## src/rtl/tm1638_top.sv

```systemverilog
// Write-only TM1638 refresh driver: streams command/data frames built from
// four synchronized board switches over the CLK/STB/DIO serial interface.
module tm1638_top #(
    parameter int unsigned CLK_DIV   = 50,
    parameter logic [2:0]  BRIGHT    = 3'd7,
    parameter int unsigned GAP_TICKS = 4
) (
    input  logic clk,
    input  logic rst,
    input  logic SWITCH1,
    input  logic SWITCH2,
    input  logic SWITCH3,
    input  logic SWITCH4,
    output logic out_clk_1,
    output logic strobe,
    output logic dio
);

    localparam int unsigned CW = (CLK_DIV > 1) ? $clog2(CLK_DIV) : 1;
    localparam int unsigned GW = (GAP_TICKS > 1) ? $clog2(GAP_TICKS + 1) : 1;

    typedef enum logic [2:0] {
        S_IDLE,
        S_START,
        S_SHIFT,
        S_END,
        S_GAP
    } state_t;

    state_t        r_state;
    logic [CW-1:0] r_cnt;
    logic [GW-1:0] r_gap;
    logic [3:0]    r_sync1;
    logic [3:0]    r_sync2;
    logic [3:0]    r_snap;
    logic [1:0]    r_frame;
    logic [4:0]    r_byte;
    logic [2:0]    r_bit;
    logic          r_phase;
    logic          r_clk;
    logic          r_stb;
    logic          r_dio;

    logic          w_tick;
    logic          w_last_byte;
    logic [3:0]    w_addr;
    logic [7:0]    w_byte;

    assign w_tick      = (r_cnt == CW'(CLK_DIV - 1));
    assign w_last_byte = (r_frame == 2'd1) ? (r_byte == 5'd16) : (r_byte == 5'd0);
    assign out_clk_1   = r_clk;
    assign strobe      = r_stb;
    assign dio         = r_dio;

    // Byte currently being shifted: F1 command, F2 address + display RAM image, F3 display control.
    always_comb begin
        w_byte = 8'h00;
        w_addr = 4'(r_byte - 5'd1);
        case (r_frame)
            2'd0: w_byte = 8'h40;
            2'd1: begin
                if (r_byte == 5'd0) begin
                    w_byte = 8'hC0;
                end else if (!w_addr[3] && r_snap[w_addr[2:1]]) begin
                    if (w_addr[0]) begin
                        w_byte = 8'h01;
                    end else begin
                        case (w_addr[2:1])
                            2'd0:    w_byte = 8'h06;
                            2'd1:    w_byte = 8'h5B;
                            2'd2:    w_byte = 8'h4F;
                            default: w_byte = 8'h66;
                        endcase
                    end
                end
            end
            default: w_byte = {5'b10001, BRIGHT};
        endcase
    end

    always_ff @(posedge clk or negedge rst) begin
        if (!rst) begin
            r_state <= S_IDLE;
            r_cnt   <= '0;
            r_gap   <= '0;
            r_sync1 <= '0;
            r_sync2 <= '0;
            r_snap  <= '0;
            r_frame <= 2'd0;
            r_byte  <= '0;
            r_bit   <= '0;
            r_phase <= 1'b0;
            r_clk   <= 1'b1;
            r_stb   <= 1'b1;
            r_dio   <= 1'b1;
        end else begin
            r_sync1 <= {SWITCH4, SWITCH3, SWITCH2, SWITCH1};
            r_sync2 <= r_sync1;
            r_cnt   <= w_tick ? '0 : r_cnt + 1'b1;
            if (w_tick) begin
                case (r_state)
                    S_IDLE, S_GAP: begin
                        if (r_gap == GW'(GAP_TICKS - 1)) begin
                            r_gap   <= '0;
                            r_stb   <= 1'b0;
                            r_byte  <= '0;
                            r_bit   <= '0;
                            r_state <= S_START;
                            if (r_frame == 2'd1) begin
                                r_snap <= r_sync2;
                            end
                        end else begin
                            r_gap <= r_gap + 1'b1;
                        end
                    end
                    S_START: begin
                        r_clk   <= 1'b0;
                        r_dio   <= w_byte[r_bit];
                        r_phase <= 1'b1;
                        r_state <= S_SHIFT;
                    end
                    S_SHIFT: begin
                        if (!r_phase) begin
                            r_clk   <= 1'b0;
                            r_dio   <= w_byte[r_bit];
                            r_phase <= 1'b1;
                        end else begin
                            r_clk   <= 1'b1;
                            r_phase <= 1'b0;
                            if (r_bit == 3'd7) begin
                                r_bit <= '0;
                                if (w_last_byte) begin
                                    r_state <= S_END;
                                end else begin
                                    r_byte <= r_byte + 5'd1;
                                end
                            end else begin
                                r_bit <= r_bit + 3'd1;
                            end
                        end
                    end
                    S_END: begin
                        // One trailing tick with CLK high before STB is released.
                        if (r_gap == '0) begin
                            r_gap <= GW'(1);
                        end else begin
                            r_gap   <= '0;
                            r_stb   <= 1'b1;
                            r_dio   <= 1'b1;
                            r_frame <= (r_frame == 2'd2) ? 2'd0 : r_frame + 2'd1;
                            r_state <= S_GAP;
                        end
                    end
                    default: r_state <= S_IDLE;
                endcase
            end
        end
    end

endmodule

```

## config.mk

```make
export PLATFORM = asap7
export DESIGN_NAME = tm1638_top
export DESIGN_NICKNAME = d
export VERILOG_FILES = /design/src/rtl/tm1638_top.sv
export SDC_FILE = /design/constraint.sdc
export NUM_CORES = 1
export LEC_CHECK = 0
export ABC_AREA = 1
export BUFFER_PORTS_ARGS = -buffer_cell BUFx4_ASAP7_75t_R
export CORE_MARGIN = 2
export CORE_UTILIZATION = 60
export CORNER = BC
export CTS_CLUSTER_SIZE = 16
export DETAILED_ROUTE_END_ITERATION = 10
export HOLD_SLACK_MARGIN = 3.0
export MAX_ROUTING_LAYER = M5
export PLACE_DENSITY = 0.84
export SYNTH_ARGS = -nofsm -noshare
export SYNTH_HDL_FRONTEND = slang
export SYNTH_SLANG_ARGS = --single-unit
```

## constraint.sdc

```tcl
# times in ps, capacitances in fF
create_clock -name clk -period 305 [get_ports clk]
set_input_delay 0 -clock clk [delete_from_list [all_inputs] [get_ports clk]]
set_output_delay 0 -clock clk [all_outputs]
set_load 1 [all_outputs]
```

Word level (Yosys, flattened, before mapping)
Cells that the tools add are included.
{"block": "classes", "muxes": 39, "order_cmp": 2, "reduce_logical": 21, "addsub": 6, "n_eq_ne": 19, "n_bitwise": 1}
{"op": "3-bit two-way mux", "count": 9}
{"op": "7-bit one-hot mux with 3 select lines", "count": 1}
{"op": "5-bit two-way mux", "count": 4}
{"op": "8-bit one-hot mux with 2 select lines", "count": 1}
{"op": "4-bit AND reduction", "count": 4}
{"op": "7-bit two-way mux", "count": 2}
{"op": "2-bit inequality test, second input constant", "count": 7}
{"op": "3-bit one-hot mux with 2 select lines", "count": 2}
{"op": "3-bit one-hot mux with 4 select lines", "count": 1}
{"op": "6-bit AND reduction", "count": 2}
{"op": "5-bit one-hot mux with 2 select lines", "count": 1}
{"op": "3-bit by 2-bit equality test with 1-bit output, second input constant", "count": 3}
{"op": "1-bit two-way mux", "count": 9}
{"op": "8-bit two-way mux", "count": 1}
{"op": "3-bit by 1-bit adder with 3-bit output, second input constant", "count": 2}
{"op": "6-bit by 1-bit adder with 6-bit output, second input constant", "count": 1}
{"op": "3-bit equality test, second input constant", "count": 2}
{"op": "6-bit equality test, second input constant", "count": 1}
{"op": "3-bit logical NOT", "count": 2}
{"op": "6-bit two-way mux", "count": 1}
{"op": "1-bit one-hot mux with 2 select lines", "count": 3}
{"op": "2-bit nonzero test", "count": 3}
{"op": "5-bit by 1-bit adder with 5-bit output, second input constant", "count": 1}
{"op": "5-bit equality test, second input constant", "count": 1}
{"op": "20 further kinds", "count": 24}
{"block": "totals", "word_cells": 101, "regBits": 38, "inputBits": 6, "out_inout_bits": 3}

Logic depth before layout (Yosys ltp)
Gate-level depths: netlist of the first run.
{"block": "depth", "depth_word": 11, "mapped_depth": 10, "ltp_nobuf": 9}

Least setup slack after synthesis of the first run
OpenSTA, ideal clock, no wires.
{"block": "synth_timing", "path_type": "reg-to-reg", "start": "reg r_state[0]", "end": "reg r_byte[1]", "required_ps": 290.3, "stages_incl_launch_ff": 8, "t_arrival_ps": 179.3, "setup_slack_ps": 111.0, "n_path_buf": 0, "synth_period_minus_slack_ps": 194.0, "setup_time_ps": 14.7, "path_cell_list": "DFFASRHQNx1 > NAND3x2 > INVx2 > AO21x2 > NOR2x2 > NAND2x2 > NAND2x1 > OA21x2"}
{"block": "synth_between", "elab_chain_len": 4, "word_cells_on_any_way": 11, "classes_between": "eq/ne (6); mux (1); reduce/logical (4)"}
{"element": "from (decl)", "line": "30", "source": "state_t r_state;"}
{"element": "from (signal assigned)", "line": "83", "source": "r_state <= S_IDLE;"}
{"element": "from (signal assigned)", "line": "108", "source": "r_state <= S_START;"}
{"element": "from (signal assigned)", "line": "120", "source": "r_state <= S_SHIFT;"}
{"element": "3-bit equality test / 3-bit logical NOT (equally long branches)", "line": "101", "source": "case (r_state)"}
{"element": "2-bit OR reduction", "line": "101"}
{"element": "2-bit inequality test (no line) / 2-bit nonzero test (equally long branches)"}
{"element": "6-bit AND reduction (no line)"}
{"element": "to (signal assigned)", "line": "135", "source": "r_byte <= r_byte + 5'd1;"}
{"element": "to (decl)", "line": "37", "source": "logic [4:0] r_byte;"}
Parallel ways exist; a longest one is shown, timed or not.
A chain may end at the register's enable or synchronous reset.

Final worst setup path of the first run
{"block": "layout_timing", "start": "reg r_byte[0]", "end": "reg r_dio, in the netlist dio"}
{"block": "layout_between", "elab_chain_len": 11, "word_cells_on_any_way": 18, "classes_between": "add/sub (1); eq/ne (2); mux (11); reduce/logical (4)"}
{"element": "4-bit by 1-bit subtractor with 4-bit output", "line": "58", "source": "w_addr = 4'(r_byte - 5'd1);"}
{"element": "2-bit equality test, or another cell as far along", "line": "68", "source": "case (w_addr[2:1])"}
{"element": "7-bit one-hot mux with 3 select lines / 1-bit two-way mux (equally long branches)", "line": "68, 64"}
{"element": "7-bit two-way mux / 1-bit logical AND (equally long branches)", "line": "65, 64"}
{"element": "7-bit two-way mux", "line": "64", "source": "end else if (!w_addr[3] && r_snap[w_addr[2:1]]) begin"}
{"element": "8-bit two-way mux (*)", "line": "62", "source": "if (r_byte == 5'd0) begin"}
{"element": "8-bit one-hot mux with 2 select lines (*)", "line": "59", "source": "case (r_frame)"}
{"element": "1-bit binary-select mux with 3-bit select (*)", "line": "118, 125"}
{"element": "1-bit two-way mux (not written as such) (*)", "line": "118, 125"}
{"element": "1-bit two-way mux", "line": "123", "source": "if (!r_phase) begin"}
{"element": "1-bit one-hot mux with 3 select lines (*)", "line": "101"}
{"element": "to (signal assigned)", "line": "118", "source": "r_dio <= w_byte[r_bit];"}
{"element": "to (signal assigned)", "line": "125", "source": "r_dio <= w_byte[r_bit];"}
{"element": "to (decl)", "line": "42", "source": "logic r_dio;"}
Mark *: on every way between the ends. The rest lies on a longest branch, timed or not. The select of a mux whose other input is x is not followed.

==> impl_metrics.tcl, run 1 <==
set metrics [dict create \
    status "complete, no violations" \
    numPortBuffers 8 \
    synth_top_area_cell "DFFASRHQNx1" \
    drtPass1Iterations 4 \
    die-area_um2 128 \
    synth_area_um2 32.2 \
    nets 307 \
    ir_drop_mv 2.27 \
    totalWireLength_um 579 \
    cpMostUsedCell "AOI21x1" \
    grt.total_usage 0.0758 \
    ys.flop_type "DFFASRHQNx1" \
    fillCellCount 268 \
    cts_inserted_buffers 5 \
    drt_iter0_drc 24 \
    setup_tns_ps 0 \
    area_delta_synth_final_pct 16.3 \
    cp_num_buf_inv 1 \
    max_freq_ghz 4.65 \
    multi_input_area_um2 15.1 \
    power.total_uw 233 \
    ys_top_cells_by_area "DFFASRHQNx1 (45%), NOR2x1 (8.4%), AO21x1 (6.3%)" \
    p_comb_frac 0.072 \
    fin_crit_sh 0.706 \
    ys_warn_count 1 \
    regArea_um2 14.4 \
    p_clk_frac 0.420 \
    antenna_cells 0 \
    clk_pin_slew_ps 28 \
    hpwl_um 382 \
    core_area_um2 50.8 \
    yosysSeqAreaShare 0.448 \
    yosys_register_bits 38 \
    finalMaxSlewViolations 0 \
    design_area_um2 37.4 \
    ys_types 27 \
    skew_ps 4.63 \
    crit_fanout 9 \
    antenna_left 0 \
    max_stage_delay_ps 70 \
    leakage_uw 0.0194 \
    p_sw_frac 0.345 \
    cpLargestDelayFamily "flip-flops" \
    crit_chain "NAND2x1 -> XOR2x2 -> OAI21x1 -> AOI21x1 -> INVx1 -> OAI21x1 -> AOI21x1 -> AOI21x1" \
    cts_setup_buffers 0 \
    clock_path_buffers 2 \
    clk_latency_ps 41 \
    cts.sinks 38 \
    root_buffer "BUFx2" \
    hold_class "in -> async" \
    pwr_density_cell_nw_per_um2 6230 \
    synth_top_area_frac 0.448 \
    avgSynthCellArea_um2 0.136 \
    crit_path_end_kind "flop" \
    setup_violations 0 \
    overflow 0 \
    vias 2114 \
    rows 26 \
    grt_max_degree 39 \
    avgRoutedWirePerCell_um 1.64 \
    drv_cap 0 \
    p_switching_uw 80.5 \
    drc 0 \
    drive_gt1_frac 0.238 \
    placed_cell_area_um2 35.5 \
    start_util 0.633 \
    grt_pass1_wl_um 954 \
    cts_tree "done" \
    p_int_uw 153 \
    grt_pass1_vias 2024 \
    crit_slowest_cell "DFFASRHQNx1" \
    dieHeight_um 11.3 \
    htree_levels 2 \
    avgViaCountPerCell 5.97 \
    place_congestion 0.607 \
    final_hold_viol_count 0 \
    seq_power_share 0.508 \
    async_flop_share 1.00 \
    crit_type "reg -> reg" \
    syn_inst 237 \
    fin_crit_ps 215 \
    io_pins 9 \
    die_w_um 11.3 \
    start_kind "flop" \
    worst_pin_slew_ps 129 \
    holdWs_ps 3.84 \
    arrival_ps 242 \
    max_slew_margin 0.597 \
    cp.required_ps 331 \
    rsz0062_at_grt "false" \
]
[cells by family after synthesis]
family | count (synthesis) | share of synthesized area
flip-flops | 38 | 0.448
buffers and inverters | 51 | 0.0820
XOR/XNOR | 11 | 0.0553
AND/OR/NAND/NOR | 83 | 0.242
AO/OA/AOI/OAI | 53 | 0.171
other | 1 | 0.00136
[metal layers]
layer  up-vias  global-route usage  part of all wire  routed length (µm)
M7           -                   -                 0                   0
M6           0                   -                 0                   0
M5           0              0.0128             0.024                  14
M4          14              0.0166             0.086                  50
M3         116               0.133              0.54                 315
M2        1163               0.117              0.34                 199
M1         821                   -                 -                   -
[final cells by class]
type,instances,area share
multi-input cells,147,0.403
inverters,45,0.0538
flip-flops and latches,38,0.385
well taps,52,0.0405
clock inverters,3,0.00662
repair buffers,26,0.0569
tie cells,38,0.0444
clock buffers,5,0.00974
[cells in the final DEF (no fill, tap or decap), types with 2 or more instances in the layout]
cell type / instances
AND2x2: 9
AND3x1: 15
AO21x1: 23
AOI211x1: 2
AOI21x1: 11
BUFx2: 23
BUFx4: 8
DFFASRHQNx1: 38
INVx1: 42
INVx2: 3
INVx3: 2
NAND2x1: 20
NAND2x2: 3
NOR2x1: 31
OA21x2: 8
OAI21x1: 7
TIEHIx1: 38
XNOR2x2: 2
XOR2x2: 8
[state kept, by name, summed over array words and instances, names as in the netlist]
| register | cells |
|---|---|
| r_bit | 3 |
| out_clk_1 | 1 |
| r_snap | 4 |
| r_byte | 5 |
| r_gap | 3 |
| r_cnt | 6 |
| r_state | 3 |
| r_sync1 | 4 |
| r_phase | 1 |
| r_sync2 | 4 |
| r_frame | 2 |
| dio | 1 |
| strobe | 1 |
[final timing paths]
| kind | slack (ps) | cells past startpoint | from | endpoint |
|---|---|---|---|---|
| min in group clk | 10 | 5 | SWITCH1 | r_sync1[0]$_DFF_PN0_ |
| max in group asynchronous | 241 | 3 | rst | strobe$_DFFE_PN1P_ |
| worst max register to register | 90 | 8 | r_byte[0]$_DFFE_PN0P_ | dio$_DFFE_PN1P_ |
| worst min-delay path | 4 | 3 | rst | r_bit[0]$_DFFE_PN0P_ |
| worst max-delay path | 90 | 8 | r_byte[0]$_DFFE_PN0P_ | dio$_DFFE_PN1P_ |
| worst min register to register | 33 | 1 | r_sync1[3]$_DFF_PN0_ | r_sync2[3]$_DFF_PN0_ |
[cell usage after synthesis (2+ instances only)]
cell type and n:
AOI21x1 11, AND2x2 9, BUFx6f 2, INVx1 42, NAND2x1 20, XNOR2x2 2, OA21x2 8, NAND2x2 3
AO21x1 23, NOR2x1 31, XOR2x2 8, AOI211x1 2, OAI21x1 7, BUFx3 3, AND3x1 15, INVx2 3
DFFASRHQNx1 38
[power groups by stage]
stage               registers [µW]  logic [µW]  clock network (µW)
finish                         118        16.8                98.0
global route                   118        17.9                 106
CTS                            118        15.9                98.0
detailed placement             122        11.0                   0
global placement               122        10.9                   0
floorplan                      122        4.98                   0
[timing repair]
| item | 4_1_cts | 5_1_grt |
|---|---|---|
| resized for setup | 0 | 0 |
| hold buffers | 18 | 0 |
| setup endpoints to repair | 0 | 0 |
| hold endpoints to repair | 42 | 0 |
[metrics by stage]
step | std cells | worst slack, ps | utilization
floorplan | 274 | 111 | -
global placement | 328 | 99.7 | 0.699
detailed placement | 328 | 96.0 | 0.699
CTS | 354 | 91.4 | 0.737
global route | 354 | 82.9 | 0.737
finish | 354 | 89.8 | 0.737
[worst register-to-register path, stage by stage (launching register included)]
cell,delay [ps]
DFFASRHQNx1,70
NAND2x1,35
XOR2x2,33
OAI21x1,9
AOI21x1,15
INVx1,11
OAI21x1,11
AOI21x1,9
AOI21x1,9
No activity file was read; power rests on OpenSTA's default activity.
==> run 2, diff against run 1 <==
==> constraint.sdc (replaced) <==
# times in ps, capacitances in fF
create_clock -name clk -period 210 [get_ports clk]
set_input_delay 0 -clock clk [delete_from_list [all_inputs] [get_ports clk]]
set_output_delay 0 -clock clk [all_outputs]
set_load 1 [all_outputs]
==> impl_metrics.tcl, run 2 (synthesis results as in run 1) <==
set metrics [dict create \
    io_pins 9 \
    rrSetupSlack_ps 8 \
    nets 320 \
    worst_pin_slew_ps 130 \
    placed_cell_area_um2 36.4 \
    layout_commonest_cell "INVx1" \
    rsz0062_at_grt "false" \
    rows 26 \
    clk_pin_slew_ps 28 \
    vias 2159 \
    cts.sinks 38 \
    final_hold_viol_count 0 \
    crit_path_end_kind "flop" \
    cts_inserted_buffers 5 \
    avgRoutedWirePerCell_um 1.52 \
    skew_ps 4.26 \
    holdWs_ps 2.44 \
    fin_crit_ps 202 \
    status "complete, no violations" \
    use_m2 0.117 \
    power.total_uw 339 \
    avgViaCountPerCell 5.88 \
    totalWireLength_um 558 \
    core_area_um2 50.8 \
    start_kind "flop" \
    antenna_left 0 \
    grt.total_usage 0.0751 \
    drtPass1Iterations 4 \
    hold_class "in -> async" \
    arrival_ps 229 \
    r2r_cells 8 \
    dieHeight_um 11.3 \
    die_w_um 11.3 \
    gr-max-usage-layer "M3" \
    regMostFlops "r_cnt" \
    setup_violations 0 \
    reg.largest.list "r_cnt (6), r_byte (5)" \
    grt_use_m4 0.0179 \
    hpwl_um 405 \
    fin_crit_sh 0.963 \
    largest_reg_flops 6 \
    max_freq_ghz 4.94 \
    area_delta_synth_final_pct 20.2 \
    clock_path_buffers 2 \
    max_slew_margin 0.592 \
    leakage_uw 0.0216 \
    cp.required_ps 237 \
    pwr_density_cell_nw_per_um2 8770 \
    crit_fanout 6 \
    drc 0 \
    design_area_um2 38.7 \
    cts_tree "done" \
    htree_levels 2 \
    drive_gt1_frac 0.270 \
    grt_pass1_vias 2021 \
    grt_max_degree 39 \
    root_buffer "BUFx2" \
    finalMaxSlewViolations 0 \
    setup_tns_ps 0 \
    cts_resized 0 \
    r2r-start "r_byte[1]$_DFFE_PN0P_" \
    fillCellCount 247 \
    grt_pass1_wl_um 935 \
    clk_latency_ps 41 \
    drv_cap 0 \
    numPortBuffers 8 \
    final_cell_mix "INVx1 (42), DFFASRHQNx1 (38), TIEHIx1 (38)" \
    multi_input_area_um2 15.1 \
    die-area_um2 128 \
    antenna_cells 0 \
    regArea_um2 14.4 \
    start_util 0.633 \
    finalNonFillerCells 367 \
    crit_type "reg -> reg" \
    drt_iter0_drc 47 \
    m3_usage 0.124 \
    overflow 0 \
    ir_drop_mv 3.46 \
    dpl.cell_count 338 \
    rr_endpoint "dio$_DFFE_PN1P_" \
    place_congestion 0.649 \
]
## run 2: cell types whose count changed in the layout (fill, tap and decap cells not counted), sizes merged
cell / previous run / this run
BUF: 31 / 44
## run 2: metrics by stage
stage | util | setup slack [ps]
2_1_floorplan | - | 16.0
3_3_place_gp | 0.717 | 13.2
3_5_place_dp | 0.717 | 11.8
4_1_cts | 0.755 | 6.63
5_1_grt | 0.761 | 0.709
6_report | 0.761 | 7.72
## run 2: layer usage
| layer | wire, µm | part of all wire |
|---|---|---|
| M6 | 0 | 0 |
| M3 | 293 | 0.53 |
| M2 | 189 | 0.34 |
| M5 | 24 | 0.043 |
| M4 | 51 | 0.091 |
| M7 | 0 | 0 |
## run 2: power by group
group / switching [µW] / leakage (µW) / internal (µW)
clock network: 101 / 0.000397 / 42.0
registers: 1.03 / 0.00406 / 171
logic: 15.4 / 0.0172 / 8.85
total: 117 / 0.0216 / 222
## run 2: how the worst max path moves through the flow
stage	startpoint	end	slack, ps	depth (start not counted)
2_1_floorplan	r_state[0]$_DFFE_PN0P_	r_byte[1]$_DFFE_PN0P_	16	7
3_3_place_gp	r_state[0]$_DFFE_PN0P_	r_byte[1]$_DFFE_PN0P_	13	7
3_5_place_dp	r_state[0]$_DFFE_PN0P_	r_byte[1]$_DFFE_PN0P_	12	7
4_1_cts	r_state[0]$_DFFE_PN0P_	r_byte[1]$_DFFE_PN0P_	7	7
5_1_grt	r_byte[1]$_DFFE_PN0P_	dio$_DFFE_PN1P_	0.7	8
6_report	r_byte[1]$_DFFE_PN0P_	dio$_DFFE_PN1P_	8	8
## run 2: layout make-up
| class | instances | area share |
|---|---|---|
| multi-input combinational | 147 | 0.390 |
| sequential | 38 | 0.372 |
| timing repair buffer | 39 | 0.0874 |
| inverter | 45 | 0.0520 |
| tie | 38 | 0.0430 |
| tap | 52 | 0.0392 |
| clock buffer | 5 | 0.00942 |
| clock inverter | 3 | 0.00641 |
## run 2: repair_timing
| action | in CTS | in global routing |
|---|---|---|
| hold endpoints to repair | 42 | 0 |
| setup buffers | 0 | 3 |
| endpoints found under the setup margin | 0 | 2 |
| hold buffers | 18 | 0 |
## run 2: worst max-delay path: stages (launching register included)
cell         delay (ps)
DFFASRHQNx1          64
NAND2x1              29
XOR2x2               31
OAI21x1               9
AOI21x1              15
INVx1                10
OAI21x1              11
AOI21x1               9
AOI21x1               9
